## src/rtl/ctrl_pkg.sv

```systemverilog
// Shared decode-stage definitions: opcodes, ALUOp codes, FSM states and the
// ID/EX control bundle.
package ctrl_pkg;

  localparam logic [6:0] OP_RTYPE  = 7'b0110011;
  localparam logic [6:0] OP_IMM    = 7'b0010011;
  localparam logic [6:0] OP_LOAD   = 7'b0000011;
  localparam logic [6:0] OP_STORE  = 7'b0100011;
  localparam logic [6:0] OP_BRANCH = 7'b1100011;
  localparam logic [6:0] OP_NOP    = 7'b0000000;
  localparam logic [6:0] OP_SYSTEM = 7'b1110011;
  localparam logic [6:0] OP_JAL    = 7'b1101111;
  localparam logic [6:0] OP_JALR   = 7'b1100111;
  localparam logic [6:0] OP_LUI    = 7'b0110111;

  localparam logic [6:0] F7_MUL = 7'b0000001;

  localparam logic [1:0] ALUOP_ADD    = 2'b00;
  localparam logic [1:0] ALUOP_BRANCH = 2'b01;
  localparam logic [1:0] ALUOP_RTYPE  = 2'b10;
  localparam logic [1:0] ALUOP_JUMP   = 2'b11;

  typedef enum logic [1:0] {
    RUN      = 2'd0,
    MUL_WAIT = 2'd1,
    HALT     = 2'd2
  } ctrlState_t;

  typedef struct packed {
    logic       regWrite;
    logic       memtoReg;
    logic       memRead;
    logic       memWrite;
    logic       aluSrc;
    logic       branch;
    logic       jump;
    logic [1:0] aluOp;
  } ctrlBundle_t;

  localparam int unsigned BUNDLE_W = $bits(ctrlBundle_t);

endpackage

```

## src/rtl/ctrl_decode.sv

```systemverilog
// Combinational opcode decoder producing the control bundle plus mul/ecall
// and legality qualifiers for the pipeline FSM.
module ctrl_decode
  import ctrl_pkg::*;
#(
  parameter bit EXT_JUMP = 1'b0
) (
  input  logic [6:0]          opcode,
  input  logic [6:0]          funct7,
  output logic [BUNDLE_W-1:0] bundle,
  output logic                isMul,
  output logic                isEcall,
  output logic                isLegal
);

  ctrlBundle_t dec;

  always_comb begin
    dec     = '0;
    isLegal = 1'b1;
    isEcall = 1'b0;
    case (opcode)
      OP_RTYPE: begin
        dec.regWrite = 1'b1;
        dec.aluOp    = ALUOP_RTYPE;
      end
      OP_IMM: begin
        dec.aluSrc   = 1'b1;
        dec.regWrite = 1'b1;
        dec.aluOp    = ALUOP_ADD;
      end
      OP_LOAD: begin
        dec.aluSrc   = 1'b1;
        dec.memtoReg = 1'b1;
        dec.regWrite = 1'b1;
        dec.memRead  = 1'b1;
      end
      OP_STORE: begin
        dec.aluSrc   = 1'b1;
        dec.memWrite = 1'b1;
      end
      OP_BRANCH: begin
        dec.branch = 1'b1;
        dec.aluOp  = ALUOP_BRANCH;
      end
      OP_NOP:    ;
      OP_SYSTEM: isEcall = 1'b1;
      // Jump-class opcodes are only legal when the extension is built in.
      OP_JAL: begin
        if (EXT_JUMP) begin
          dec.regWrite = 1'b1;
          dec.jump     = 1'b1;
          dec.aluOp    = ALUOP_JUMP;
        end else begin
          isLegal = 1'b0;
        end
      end
      OP_JALR: begin
        if (EXT_JUMP) begin
          dec.regWrite = 1'b1;
          dec.aluSrc   = 1'b1;
          dec.jump     = 1'b1;
          dec.aluOp    = ALUOP_JUMP;
        end else begin
          isLegal = 1'b0;
        end
      end
      OP_LUI: begin
        if (EXT_JUMP) begin
          dec.regWrite = 1'b1;
          dec.aluSrc   = 1'b1;
          dec.aluOp    = ALUOP_JUMP;
        end else begin
          isLegal = 1'b0;
        end
      end
      default: isLegal = 1'b0;
    endcase
  end

  assign bundle = dec;
  assign isMul  = (opcode == OP_RTYPE) && (funct7 == F7_MUL);

endmodule

```

## src/rtl/decode_ctrl_pipe.sv

```systemverilog
// ID/EX control register with multi-cycle mul stall, ecall halt and a sticky
// illegal-opcode flag.
module decode_ctrl_pipe
  import ctrl_pkg::*;
#(
  parameter int unsigned MUL_CYCLES = 3,
  parameter bit          EXT_JUMP   = 1'b0
) (
  input  logic       clk_i,
  input  logic       rst_n_i,
  input  logic [6:0] opcode_i,
  input  logic [6:0] funct7_i,
  input  logic       valid_i,
  input  logic       NoOP_i,
  input  logic       Flush_i,
  output logic       RegWrite_o,
  output logic       MemtoReg_o,
  output logic       MemRead_o,
  output logic       MemWrite_o,
  output logic       ALUSrc_o,
  output logic       Branch_o,
  output logic       Jump_o,
  output logic [1:0] ALUOp_o,
  output logic       Stall_o,
  output logic       Halt_o,
  output logic       IllegalOp_o
);

  localparam int unsigned      CNT_W    = $clog2(MUL_CYCLES + 1);
  localparam logic [CNT_W-1:0] CNT_LOAD = CNT_W'(MUL_CYCLES - 1);
  localparam logic [CNT_W-1:0] CNT_ONE  = CNT_W'(1);

  ctrlState_t          state, stateNext;
  logic [CNT_W-1:0]    cnt, cntNext;
  ctrlBundle_t         bundleQ, bundleNext, decoded;
  logic [BUNDLE_W-1:0] decVec;
  logic                decMul, decEcall, decLegal;
  logic                haltQ, illegalQ, illegalNext;

  ctrl_decode #(.EXT_JUMP(EXT_JUMP)) uDecode (
    .opcode  (opcode_i),
    .funct7  (funct7_i),
    .bundle  (decVec),
    .isMul   (decMul),
    .isEcall (decEcall),
    .isLegal (decLegal)
  );

  assign decoded = decVec;

  always_ff @(posedge clk_i or negedge rst_n_i) begin
    if (!rst_n_i) begin
      state    <= RUN;
      cnt      <= '0;
      bundleQ  <= '0;
      haltQ    <= 1'b0;
      illegalQ <= 1'b0;
    end else begin
      state    <= stateNext;
      cnt      <= cntNext;
      bundleQ  <= bundleNext;
      haltQ    <= (stateNext == HALT);
      illegalQ <= illegalNext;
    end
  end

  always_comb begin
    stateNext   = state;
    cntNext     = cnt;
    bundleNext  = '0;
    illegalNext = illegalQ;
    case (state)
      RUN: begin
        // Bubbles take priority and must not raise the illegal flag or halt.
        if (Flush_i || NoOP_i || !valid_i) begin
          bundleNext = '0;
        end else if (!decLegal) begin
          illegalNext = 1'b1;
        end else if (decEcall) begin
          stateNext = HALT;
        end else begin
          bundleNext = decoded;
          if (decMul && (MUL_CYCLES > 1)) begin
            cntNext   = CNT_LOAD;
            stateNext = MUL_WAIT;
          end
        end
      end
      MUL_WAIT: begin
        bundleNext = bundleQ;
        cntNext    = cnt - CNT_ONE;
        if (cnt == CNT_ONE) stateNext = RUN;
      end
      HALT:    bundleNext = '0;
      default: stateNext = RUN;
    endcase
  end

  always_comb begin
    Stall_o     = (state == MUL_WAIT);
    Halt_o      = haltQ;
    IllegalOp_o = illegalQ;
    RegWrite_o  = bundleQ.regWrite;
    MemtoReg_o  = bundleQ.memtoReg;
    MemRead_o   = bundleQ.memRead;
    MemWrite_o  = bundleQ.memWrite;
    ALUSrc_o    = bundleQ.aluSrc;
    Branch_o    = bundleQ.branch;
    Jump_o      = bundleQ.jump;
    ALUOp_o     = bundleQ.aluOp;
  end

endmodule
```

## config.mk

```make
export PLATFORM = ihp-sg13g2
export DESIGN_NAME = decode_ctrl_pipe
export DESIGN_NICKNAME = d
export VERILOG_FILES = /design/src/rtl/ctrl_pkg.sv /design/src/rtl/ctrl_decode.sv /design/src/rtl/decode_ctrl_pipe.sv
export SDC_FILE = /design/constraint.sdc
export NUM_CORES = 1
export LEC_CHECK = 0
export BUFFER_PORTS_ARGS = -buffer_cell sg13g2_buf_4
export CORE_MARGIN = 22
export CORE_UTILIZATION = 25
export DETAILED_ROUTE_END_ITERATION = 10
export MAX_ROUTING_LAYER = Metal4
export PLACE_DENSITY = 0.57
export SYNTH_ARGS = -nofsm -noshare
export SYNTH_HDL_FRONTEND = slang
export SYNTH_SLANG_ARGS = --single-unit
```

## constraint.sdc

```tcl
create_clock -name clk_i -period 0.8 [get_ports clk_i]
set_input_delay 0.16 -clock clk_i [delete_from_list [all_inputs] [get_ports clk_i]]
set_output_delay 0.16 -clock clk_i [all_outputs]
set_load 0.01 [all_outputs]
```

# Yosys cells after proc, flatten, opt, wreduce, memory -nomap -nowiden
# Index checks and enable logic that the tools add are counted.
# Widths: inputs -> output; s select.
totals:
  in_bits: 19
  register_bits: 15
  out_inout_bits: 12
classes:
  bitwise: 2
  reduce_logical: 12
  addsub: 1
  n_mux: 23
  eq_ne: 15
ops:
  columns: ["operator", "n"]
  rows:
  - ["$mux 9", 3]
  - ["$mux 2", 10]
  - ["$pmux 9 s2", 1]
  - ["$eq 7x6->1 const B", 2]
  - ["$eq 7x7->1 const B", 2]
  - ["$ne 2x2->1 const B", 4]
  - ["$pmux 2 s2", 2]
  - ["$eq 7x1->1 const B", 1]
  - ["$eq 7x2->1 const B", 1]
  - ["$eq 7x5->1 const B", 1]
  - ["$logic_not 7->1", 1]
  - ["$reduce_or 7->1", 1]
  - ["$mux 1", 6]
  - ["$pmux 2 s3", 1]
  - ["$reduce_or 3->1", 2]
  - ["$reduce_and 5->1", 1]
  - ["$eq 2x1->1 const B", 2]
  - ["$eq 2x2->1 const B", 2]
  - ["$reduce_and 3->1", 1]
  - ["$logic_not 2->1", 1]
  - ["$logic_or 1x1->1", 2]
  - ["$not 1->1", 2]
  - ["$reduce_bool 2->1", 1]
  - ["$sub 2x1->2 const B", 1]
  - ["other kinds (2)", 2]

# Depth between registers and ports, before layout
# Gate-level depths: netlist of run 1.
logic_depth:
  depth_word: 8
  mapped_depth: 4

# Modules after synthesis
# Synthesis of run 1 repeated with hierarchy kept, for this count alone.
unflattened:
  hier_cells: 83
  hier_area_um2: 1366.2
by_module_without_submodules:
  columns: ["mod", "seq_area_each_um2", "cells_per_inst", "area_per_inst_um2", "n_inst"]
  rows:
  - ["decode_ctrl_pipe", 685.8, 56, 1119.4, 1]
  - ["ctrl_decode", 0.0, 27, 246.7, 1]

# Worst setup path before layout of run 1
# Ideal clock, no wire load.
synth_timing:
  kind: "register to register"
  start: "register state[0]"
  end: "register cnt[1]"
  path_slack_ps: -2
  arrival_time_ps: 681
  path_stages_with_launch: 5
  period_less_slack_ps: 802
  setup_ps: 121
  required_time_ps: 679
  n_path_buf: 0
  cell_sequence: "dfrbpq_1 nor2b_2 and2_1 xnor2_1 nand2_1"
synth_via:
  elab_chain_cells: 3
  word_cells_on_any_way: 9
  cone_classes: "5 x eq/ne; 1 x mux; 3 x reduce/logical"
synth_rtl:
  columns: ["element", "line", "text"]
  rows:
  - ["from (decl)", "decode_ctrl_pipe.sv:33", "ctrlState_t state, stateNext;"]
  - ["from (signal assigned)", "decode_ctrl_pipe.sv:59", "state <= stateNext;"]
  - ["$eq 2x1->1 (*)", null, null]
  - ["via Stall_o", "decode_ctrl_pipe.sv:24", "output logic Stall_o,"]
  - ["$reduce_bool 2->1 (no source line)", null, null]
  - ["$reduce_and 5->1 (no source line)", null, null]
  - ["to (signal assigned)", "decode_ctrl_pipe.sv:60", "cnt <= cntNext;"]
  - ["to (decl)", "decode_ctrl_pipe.sv:34", "logic [CNT_W-1:0] cnt, cntNext;"]
# Mark *: on every way through the listed nets, which the timed path passes. The rest lies on a longest branch.
# A chain may end at the register's enable or synchronous reset.

# Final worst setup path of run 1
layout_timing:
  start: "register state[0]"
  end: "register bundleQ (netlist bit ALUOp_o[0])"
layout_via:
  elab_chain_cells: 2
  word_cells_on_any_way: 3
  cone_classes: "1 x eq/ne; 1 x mux; 1 x reduce/logical"
layout_rtl:
  columns: ["element", "line", "text"]
  rows:
  - ["$eq 2x1->1 / $logic_not 2->1 (equally long branches)", "decode_ctrl_pipe.sv:72", "case (state)"]
  - ["$pmux 9 s2", "decode_ctrl_pipe.sv:72", null]
  - ["to (signal assigned)", "decode_ctrl_pipe.sv:61", "bundleQ <= bundleNext;"]
  - ["to (decl)", "decode_ctrl_pipe.sv:35", "ctrlBundle_t bundleQ, bundleNext, decoded;"]
# Parallel ways exist; a longest one is shown, timed or not.

==> results of run 1 <==
[per-stage QoR]
stage | area (sq um) | setup slack (ps) | total power [W]
6_report | 1762 | -44.26 | 0.001041
5_1_grt | 1762 | -111.7 | 0.001077
4_1_cts | 1716 | -25.22 | 0.001042
3_5_place_dp | 1604 | -103.3 | 0.0008567
3_3_place_gp | 1604 | -109.5 | 0.0008554
2_1_floorplan | 1063 | 0.9778 | 0.0007733
[layer usage]
layer   vias up  global-route usage (%)
Metal2      235                   8.230
Metal4        0                       0
Metal3        0                   5.532
Metal1      345                       -
Metal5        -                       -
[report_power, final]
group / internal, W / switching (W)
combinational: 0.0000738 / 0.0000449
sequential: 0.000730 / 0.00000153
clock: 0.0000786 / 0.000111
[cell usage after synthesis]
cell      instances  share of area [%]
nand4_1           1                1.0
a221oi_1          1                1.4
a21o_1            3                3.6
nor2_1            2                1.4
nor3_1            2                1.7
nand2_2           1                1.0
a21oi_1           2                1.7
xnor2_1           1                1.4
nand3_1           4                3.4
nand2b_1          2                1.7
or2_2             1                1.0
o21ai_1           4                3.4
and4_2            1                1.5
or3_1             2                2.4
and2_2            1                1.0
and2_1            2                1.7
dfrbpq_1         11                 51
inv_1             3                1.5
nor4_1            3                3.1
tielo             1               0.68
nor2_2            3                3.1
nor2b_1           1               0.85
buf_1             3                2.0
nor2b_2           1                1.2
nand2_1          11                7.5
[kinds of logic (layout without fill, tap and decap cells)]
kind of cell	count (synthesis)	in the layout	share of synthesized area, %
AOI/OAI and AO/OA	10	10	10.07
xor gates and xnor gates	1	1	1.365
buffers and inverters	6	61	3.584
DFF	11	11	50.68
other	1	1	0.6826
and+or+nand+nor	38	38	33.62
[cell type report]
cell class                 instances  area (sq um)  share of cell area (%)
clock buffer                       3         27.22                   1.545
clock inverter                     1         5.443                  0.3090
inverter                           3         16.33                  0.9269
multi-input combinational         49         497.1                   28.22
sequential                        11         542.5                   30.79
tie                                1         7.258                  0.4119
timing repair buffer              54         665.9                   37.80
[timing repair]
item                                    in CTS  in global routing
setup buffers                                5                  1
pin swaps                                    3                  0
endpoints found under the setup margin       3                 10
resized for setup                            9                  6
[worst max-delay path: cells and delay by family, from the launching register on]
kind / cells / cell delay [ps]
AOI/OAI and AO/OA: 1 / 90
buffers and inverters: 2 / 180
and+or+nand+nor: 3 / 260
DFF: 1 / 200
[path summary, 6_finish.rpt]
kind	slack, ps	from	end	cells after the start
setup / recovery	-40	state[0]$_DFF_PN0_	ALUOp_o[0]$_DFFE_PN0N_	6
hold / removal	190	rst_n_i	cnt[0]$_DFFE_PN0P_	1
setup reg to reg	-40	state[0]$_DFF_PN0_	ALUOp_o[0]$_DFFE_PN0N_	6
hold reg to reg	290	ALUSrc_o$_DFFE_PN0N_	ALUSrc_o$_DFFE_PN0N_	2
max in group asynchronous	440	rst_n_i	ALUSrc_o$_DFFE_PN0N_	2
min in group clk_i	220	funct7_i[1]	cnt[1]$_DFFE_PN0P_	4
[sequential cells by signal, indices dropped and copies added (netlist names)]
| register | cells |
|---|---|
| ALUOp_o | 2 |
| cnt | 2 |
| ALUSrc_o | 1 |
| Halt_o | 1 |
| IllegalOp_o | 1 |
| MemRead_o | 1 |
| MemWrite_o | 1 |
| RegWrite_o | 1 |
| state | 1 |
==> results.toml, run 1 <==
[cells_and_area]
drive_above_1_share_pct = 41.80
fin_util_pct = 42.31
area_growth_pct = 65.70
nets = 142
n_antenna_cell = 0
nFillCells = 272
layout.cells.non_filler = 122
most-common-layout-cells = "28 x buf_4, 19 x buf_1, 9 x dfrbpq_1, 9 x nand2_1, 6 x buf_2"
final_common_cell = "buf_4"

[yosys]
synth.ff_latch_count = 11
yosysUniqueCellTypes = 25
synth_fp_nets = 86
synth.avg_cell_area_sq_um = 15.87
synth_cells = 67
synth-seq-area-share_pct = 50.68
yosysWarnings = 1
synth_area_sq_um = 1063

[floorplan]
dieArea_sq_um = 11930
start_util_pct = 25.53
row_count = 17
pin_count = 31
die_y_um = 109.2
tap_cells = 0
coreArea_sq_um = 4164
die_x_um = 109.2

[detailed_routing]
route.metal4.wl_um = 0
wl_metal2_um = 1472
route.detailed.drc = 0
detail_route.wl_per_cell_um = 22.42
via_per_inst = 4.754
metal3_length_um = 1262
wirelength_um = 2735
postRouteAntennaNets = 0
drt-initial-drc-count = 10
routed.top_layer = "Metal3"
vias = 580
first_pass_iters = 4

[sta]
skew_ps = 5.887
finalHoldViolations = 0
fanout_violations = 0
fin_tns_setup_ps = -66.91
max_clock_freq_ghz = 1.184
drv_slew = 0
tightestPinTransition_ps = 197.9
rsz0062_at_grt = "true"
timing.hold.ws_ps = 191.5
relSlewSlack_pct = 92.11
fin_crit_sh_pct = 105.5
period_needed_ps = 844.3
setup_violations = 2
fin_ws_ps = -44.26

[hold_path]
hold_path.class = "in -> async"

[outcome]
status = "finished, violations left"
violations = "setup timing"

[grt]
grt_max_degree = 7
grt_pass1_wl_um = 4327
grt_usage_pct = 4.686
overflow = 0
antenna_found_initial = 0
grt_pass1_vias = 687

[placed_design]
dp_cells = 112
place.gp.congestion = 0.6644
dp_hpwl_um = 2339
port_buffers = 29

[clock_tree]
insertion_delay_ps = 170
clk_pin_slew_ps = 70
hold_buffers = 0
htreeDepth = 1
cts_root_buf = "buf_2"
cts_buffer_depth = 2
cts_buffers = 3
cts_sinks = 11
tritoncts = "built"

[worst_setup_path]
arrival_ps = 890
end_kind = "register"
crit_type = "reg -> reg"
cp_slowest_cell = "dfrbpq_2"
critPathMaxFanout = 3
worstPathRequired_ps = 850
cp_cell_sequence = "buf_2, nor2_2, nand3_1, buf_1, nor4_2, a21o_1"
critPathMaxStageDelay_ps = 200
start_kind = "register"

[power_and_ir_drop]
p_leak_nw = 160.8
powerDensity_nw_per_um2 = 590.7
peakVddDrop_mv = 1.884

[flow_run]
max_cap_viol_count = 0
Power figures use the tool's default switching activity.
==> run 2, diff against run 1 <==
CORE_AREA = 22 22 85 88   (was default)
CORE_MARGIN = default   (was 22)
CORE_UTILIZATION = default   (was 25)
DIE_AREA = 0 0 107 110   (was default)
GPL_ROUTABILITY_DRIVEN = 0   (was default)
PLACE_DENSITY = 0.61   (was 0.57)
==> run 2 against run 1 <==
Compared with the run above:
- the flow still finishes with violations (setup timing)
- cell area is 3.5% lower
- sequential cell count stayed put
- worst setup slack better by 19 ps
- combinational power is 6% lower
- critical path type is now reg -> out
- largest power group unchanged
==> results.toml, run 2 (synthesis results as in run 1) <==
[worst_setup_path]
start_kind = "register"
arrival_ps = 670
end_kind = "primary output"
worstPathRequired_ps = 640
crit_type = "reg -> out"
critPathMaxFanout = 4

[detailed_routing]
via_per_inst = 4.897
drt-initial-drc-count = 25
detail_route.wl_per_cell_um = 22.26
vias = 573
first_pass_iters = 3
wirelength_um = 2604
postRouteAntennaNets = 0
route.detailed.drc = 0

[power_and_ir_drop]
powerDensity_nw_per_um2 = 609.6
peakVddDrop_mv = 4.793
p_leak_nw = 154.5

[outcome]
violations = "setup timing"
status = "finished, violations left"

[clock_tree]
cts_root_buf = "buf_2"
cts_sinks = 11
cts_buffers = 3
tritoncts = "built"
insertion_delay_ps = 170
clk_pin_slew_ps = 60
hold_buffers = 0
cts_buffer_depth = 2
htreeDepth = 1

[sta]
fin_crit_sh_pct = 103.2
setup_violations = 3
tightestPinTransition_ps = 205.2
fin_tns_setup_ps = -38.14
skew_ps = 4.230
fin_ws_ps = -25.41
finalHoldViolations = 0
max_clock_freq_ghz = 1.212
rsz0062_at_grt = "true"
period_needed_ps = 825.4
fanout_violations = 0
relSlewSlack_pct = 91.82
drv_slew = 0

[floorplan]
dieArea_sq_um = 11770
coreArea_sq_um = 4041
pin_count = 31
die_x_um = 107
tap_cells = 0
start_util_pct = 26.31
row_count = 17
die_y_um = 110

[cells_and_area]
drive_above_1_share_pct = 42.74
nets = 137
area_growth_pct = 59.90
multiInputGateArea_sq_um = 497.1
most-common-layout-cells = "29 x buf_4, 15 x buf_1, 9 x dfrbpq_1, 9 x nand2_1, 6 x buf_2"
seqCellArea_sq_um = 542.5
n_antenna_cell = 0
final_common_cell = "buf_4"
layout.cells.non_filler = 117
nFillCells = 272

[grt]
antenna_found_initial = 0
grt_max_degree = 9
overflow = 0
grt_pass1_wl_um = 4125
grt_pass1_vias = 659
grt_usage_pct = 4.579

[flow_run]
max_cap_viol_count = 0

[hold_path]
hold_path.class = "in -> async"

[placed_design]
dp_hpwl_um = 2238
port_buffers = 29
dp_cells = 108
## run 2: changes by cell type in the layout (fill, tap and decap cells not counted)
cell / before / now
buf_1: 19 / 15
buf_8: 4 / 2
buf_4: 28 / 29
## run 2: path summary, 6_finish.rpt
kind	start	cells past startpoint	slack [ps]	end
setup reg to reg	Halt_o$_DFF_PN0_	5	-10	IllegalOp_o$_DFFE_PN0P_
min in group clk_i	funct7_i[1]	4	230	state[0]$_DFF_PN0_
setup / recovery	state[0]$_DFF_PN0_	3	-30	Stall_o
max in group asynchronous	rst_n_i	2	410	IllegalOp_o$_DFFE_PN0P_
hold / removal	rst_n_i	1	210	cnt[1]$_DFFE_PN0P_
hold reg to reg	ALUSrc_o$_DFFE_PN0N_	2	290	ALUSrc_o$_DFFE_PN0N_
## run 2: final cells by class
cell class                 count  area share (%)
tie                            1          0.4269
multi-input combinational     49           29.24
clock buffer                   3           1.601
timing repair buffer          49           35.54
clock inverter                 1          0.3202
sequential                    11           31.91
inverter                       3          0.9605
## run 2: per-layer routing
metal | up-vias | track usage [%] | wire length, um | part of all wire [%]
Metal4 | 0 | 0 | 0 | 0
Metal5 | - | - | 0 | 0
Metal2 | 238 | 8.864 | 1488 | 57
Metal3 | 0 | 4.809 | 1115 | 43
Metal1 | 335 | - | - | -
## run 2: power by group
group | switching, W | internal, W | total, W
clock network | 0.000114 | 0.0000787 | 0.000193
registers | 0.00000146 | 0.000730 | 0.000732
logic | 0.0000441 | 0.0000678 | 0.000112
total | 0.000160 | 0.000877 | 0.00104
## run 2: repair_timing
| action | CTS | global route |
|---|---|---|
| setup buffers | 4 | 1 |
| setup endpoints to repair | 2 | 10 |
| gates cloned | 0 | 0 |
| gates resized for setup | 7 | 5 |
| pin swaps | 2 | 1 |
## run 2: critical path, stage by stage, from the launching register on
cell and delay [ps]:
dfrbpq_2 220, nor2b_2 130, buf_8 90, buf_8 60
## run 2: per-stage QoR
step	hold WS (ps)	total power (W)	instance area, sq um	utilization (%)	worst slack [ps]
final	205.3	0.001036	1700	42.07	-25.41
after CTS	205.1	0.001043	1677	41.49	-26.83
after global routing	200.8	0.001066	1700	42.07	-78.84
after detailed placement	280.3	0.0008539	1575	38.98	-102.7
after global placement	276.0	0.0008524	1575	38.98	-87.85
after floorplan	257.0	0.0007733	1063	-	0.9778
==> run 3, diff against run 2 <==
BUFFER_PORTS_ARGS = default   (was -buffer_cell sg13g2_buf_4)
DONT_BUFFER_PORTS = 1   (was default)
PLACE_DENSITY = 0.51   (was 0.61)
==> run 3 against run 2 <==
Compared with the run above:
- the run now ends clean
- core utilization shrank 13 points
- non-clock buffer count down 38
- die area is the same
- via count fell by 17%
- worst setup slack better by 40 ps
- clock-buffer cell count is the same
- largest cell class is now registers
- total power fell by 6.2%
==> results.toml, run 3 (synthesis results as in run 1) <==
[sta]
setup_violations = 0
rsz0062_at_grt = "true"
skew_ps = 7.552
finalHoldViolations = 0
fin_tns_setup_ps = 0
period_needed_ps = 785.6
timing.hold.ws_ps = 79.33
fin_crit_sh_pct = 98.20
fanout_violations = 0
fin_ws_ps = 14.43
relSlewSlack_pct = 92.14
max_clock_freq_ghz = 1.273
drv_slew = 0
tightestPinTransition_ps = 197.0

[detailed_routing]
wirelength_um = 2364
postRouteAntennaNets = 0
first_pass_iters = 2
detail_route.wl_per_cell_um = 29.92
drt-initial-drc-count = 19
vias = 477
via_per_inst = 6.038
route.detailed.drc = 0

[power_and_ir_drop]
p_leak_nw = 180.2
powerDensity_nw_per_um2 = 826.4
p_switching_w = 0.0001396
combPwrFrac_pct = 4.5
seqPwrFrac_pct = 75.4
swShare_pct = 14.37
peakVddDrop_mv = 5.109
power.internal_w = 0.0008319
power_frac_clock_pct = 20.1

[worst_setup_path]
cp.depth = 3
critPathMaxFanout = 3
ff2ff_path_depth = 4
cp-startpoint = "Halt_o$_DFF_PN0_"
cp_slowest_cell = "dfrbpq_2"
critPathTopFamily = "flip-flops"
end_kind = "primary output"
cp_cell_sequence = "buf_8, nor2b_2, buf_2"
rr_endpoint = "ALUOp_o[0]$_DFFE_PN0N_"
crit_type = "reg -> out"
worstReg2RegStart = "state[0]$_DFF_PN0_"
critPathMaxStageDelay_ps = 210
worstPathRequired_ps = 640
start_kind = "register"
cp-endpoint = "Stall_o"
r2r_setup_slack_ps = 50
crit_buf_inv = 2
arrival_ps = 630

[cells_and_area]
area_growth_pct = 10.58
nets = 99
nFillCells = 288
drive_above_1_share_pct = 18.99
multiInputGateArea_sq_um = 479.0
seqCellArea_sq_um = 542.5
final_common_cell = "nand2_1"
n_antenna_cell = 0
fin_util_pct = 29.10
most-common-layout-cells = "11 x nand2_1, 9 x dfrbpq_1, 9 x buf_1"

[grt]
overflow = 0
grt_max_degree = 12
antenna_found_initial = 0
grt_pass1_vias = 518
grt_pass1_wl_um = 3513
grt_usage_pct = 4.131

[clock_tree]
cts_root_buf = "buf_2"
cts_sinks = 11
cts_buffer_depth = 2
insertion_delay_ps = 170
tritoncts = "built"
clk_pin_slew_ps = 70
cts_buffers = 3
htreeDepth = 1

[hold_path]
hold_path.class = "in -> async"

[flow_run]
max_cap_viol_count = 0

[placed_design]
dp_hpwl_um = 2017
pre_cts_slack_ps = -12.37
port_buffers = 0

[floorplan]
row_count = 17
start_util_pct = 26.31
pin_count = 31
die_y_um = 110
dieArea_sq_um = 11770
tap_cells = 0
coreArea_sq_um = 4041
die_x_um = 107

[outcome]
status = "finished, final reports clean"
[run 3: cell types whose count changed in the layout (fill, tap and decap cells not counted)]
cell | before | now
buf_4 | 29 | 0
nor4_1 | 2 | 3
nand2_2 | 3 | 1
nor4_2 | 1 | 0
buf_2 | 6 | 4
buf_1 | 15 | 9
nand2_1 | 9 | 11
buf_8 | 2 | 1
[run 3: layout make-up]
cell class / instances / share of cell area [%]
inverters: 3 / 1.389
clock buffers: 3 / 2.315
flip-flops and latches: 11 / 46.14
clock inverters: 1 / 0.4630
repair buffers: 11 / 8.333
multi-input cells: 49 / 40.74
tie cells: 1 / 0.6173
[run 3: how the worst min path moves through the flow]
| stage | to | cells after the start | from | slack, ps |
|---|---|---|---|---|
| after floorplan | ALUOp_o[0]$_DFFE_PN0N_ | 0 | rst_n_i | 260 |
| after global placement | cnt[0]$_DFFE_PN0P_ | 0 | rst_n_i | 260 |
| after detailed placement | cnt[0]$_DFFE_PN0P_ | 0 | rst_n_i | 260 |
| after CTS | cnt[0]$_DFFE_PN0P_ | 0 | rst_n_i | 80 |
| after global routing | Halt_o$_DFF_PN0_ | 0 | rst_n_i | 70 |
| final | cnt[0]$_DFFE_PN0P_ | 0 | rst_n_i | 80 |
[run 3: timing repair]
action	4_1_cts	5_1_grt
hold buffers	0	0
endpoints found under the setup margin	1	3
setup buffers	2	1
pin swaps	0	1
cloned	0	0
resized for setup	4	0
[run 3: per-layer routing]
metal	GRT usage (%)	wire length, um	up-vias
Metal1	-	-	259
Metal2	6.985	1197	216
Metal3	5.127	1154	2
Metal4	0	13	0
Metal5	-	0	-
[run 3: per-stage QoR]
stage,area (sq um),std cells,power (W)
floorplan,1063,67,0.0007733
global placement,1101,72,0.0007838
detailed placement,1101,72,0.0007839
CTS,1168,78,0.0009810
global route,1176,79,0.001001
finish,1176,79,0.0009717
[run 3: power by group through the flow]
stage / sequential [W] / combinational [W] / clock, W
final: 0.000733 / 0.0000440 / 0.000195
after global routing: 0.000731 / 0.0000501 / 0.000220
after CTS: 0.000732 / 0.0000436 / 0.000206
after detailed placement: 0.000745 / 0.0000388 / 0
after global placement: 0.000745 / 0.0000388 / 0
after floorplan: 0.000746 / 0.0000269 / 0
[run 3: worst reg2reg max path, stage delays in order (launching register included)]
cell,delay (ps)
dfrbpq_2,210
nor2_2,70
nand3_1,120
nor4_1,130
a21o_1,100
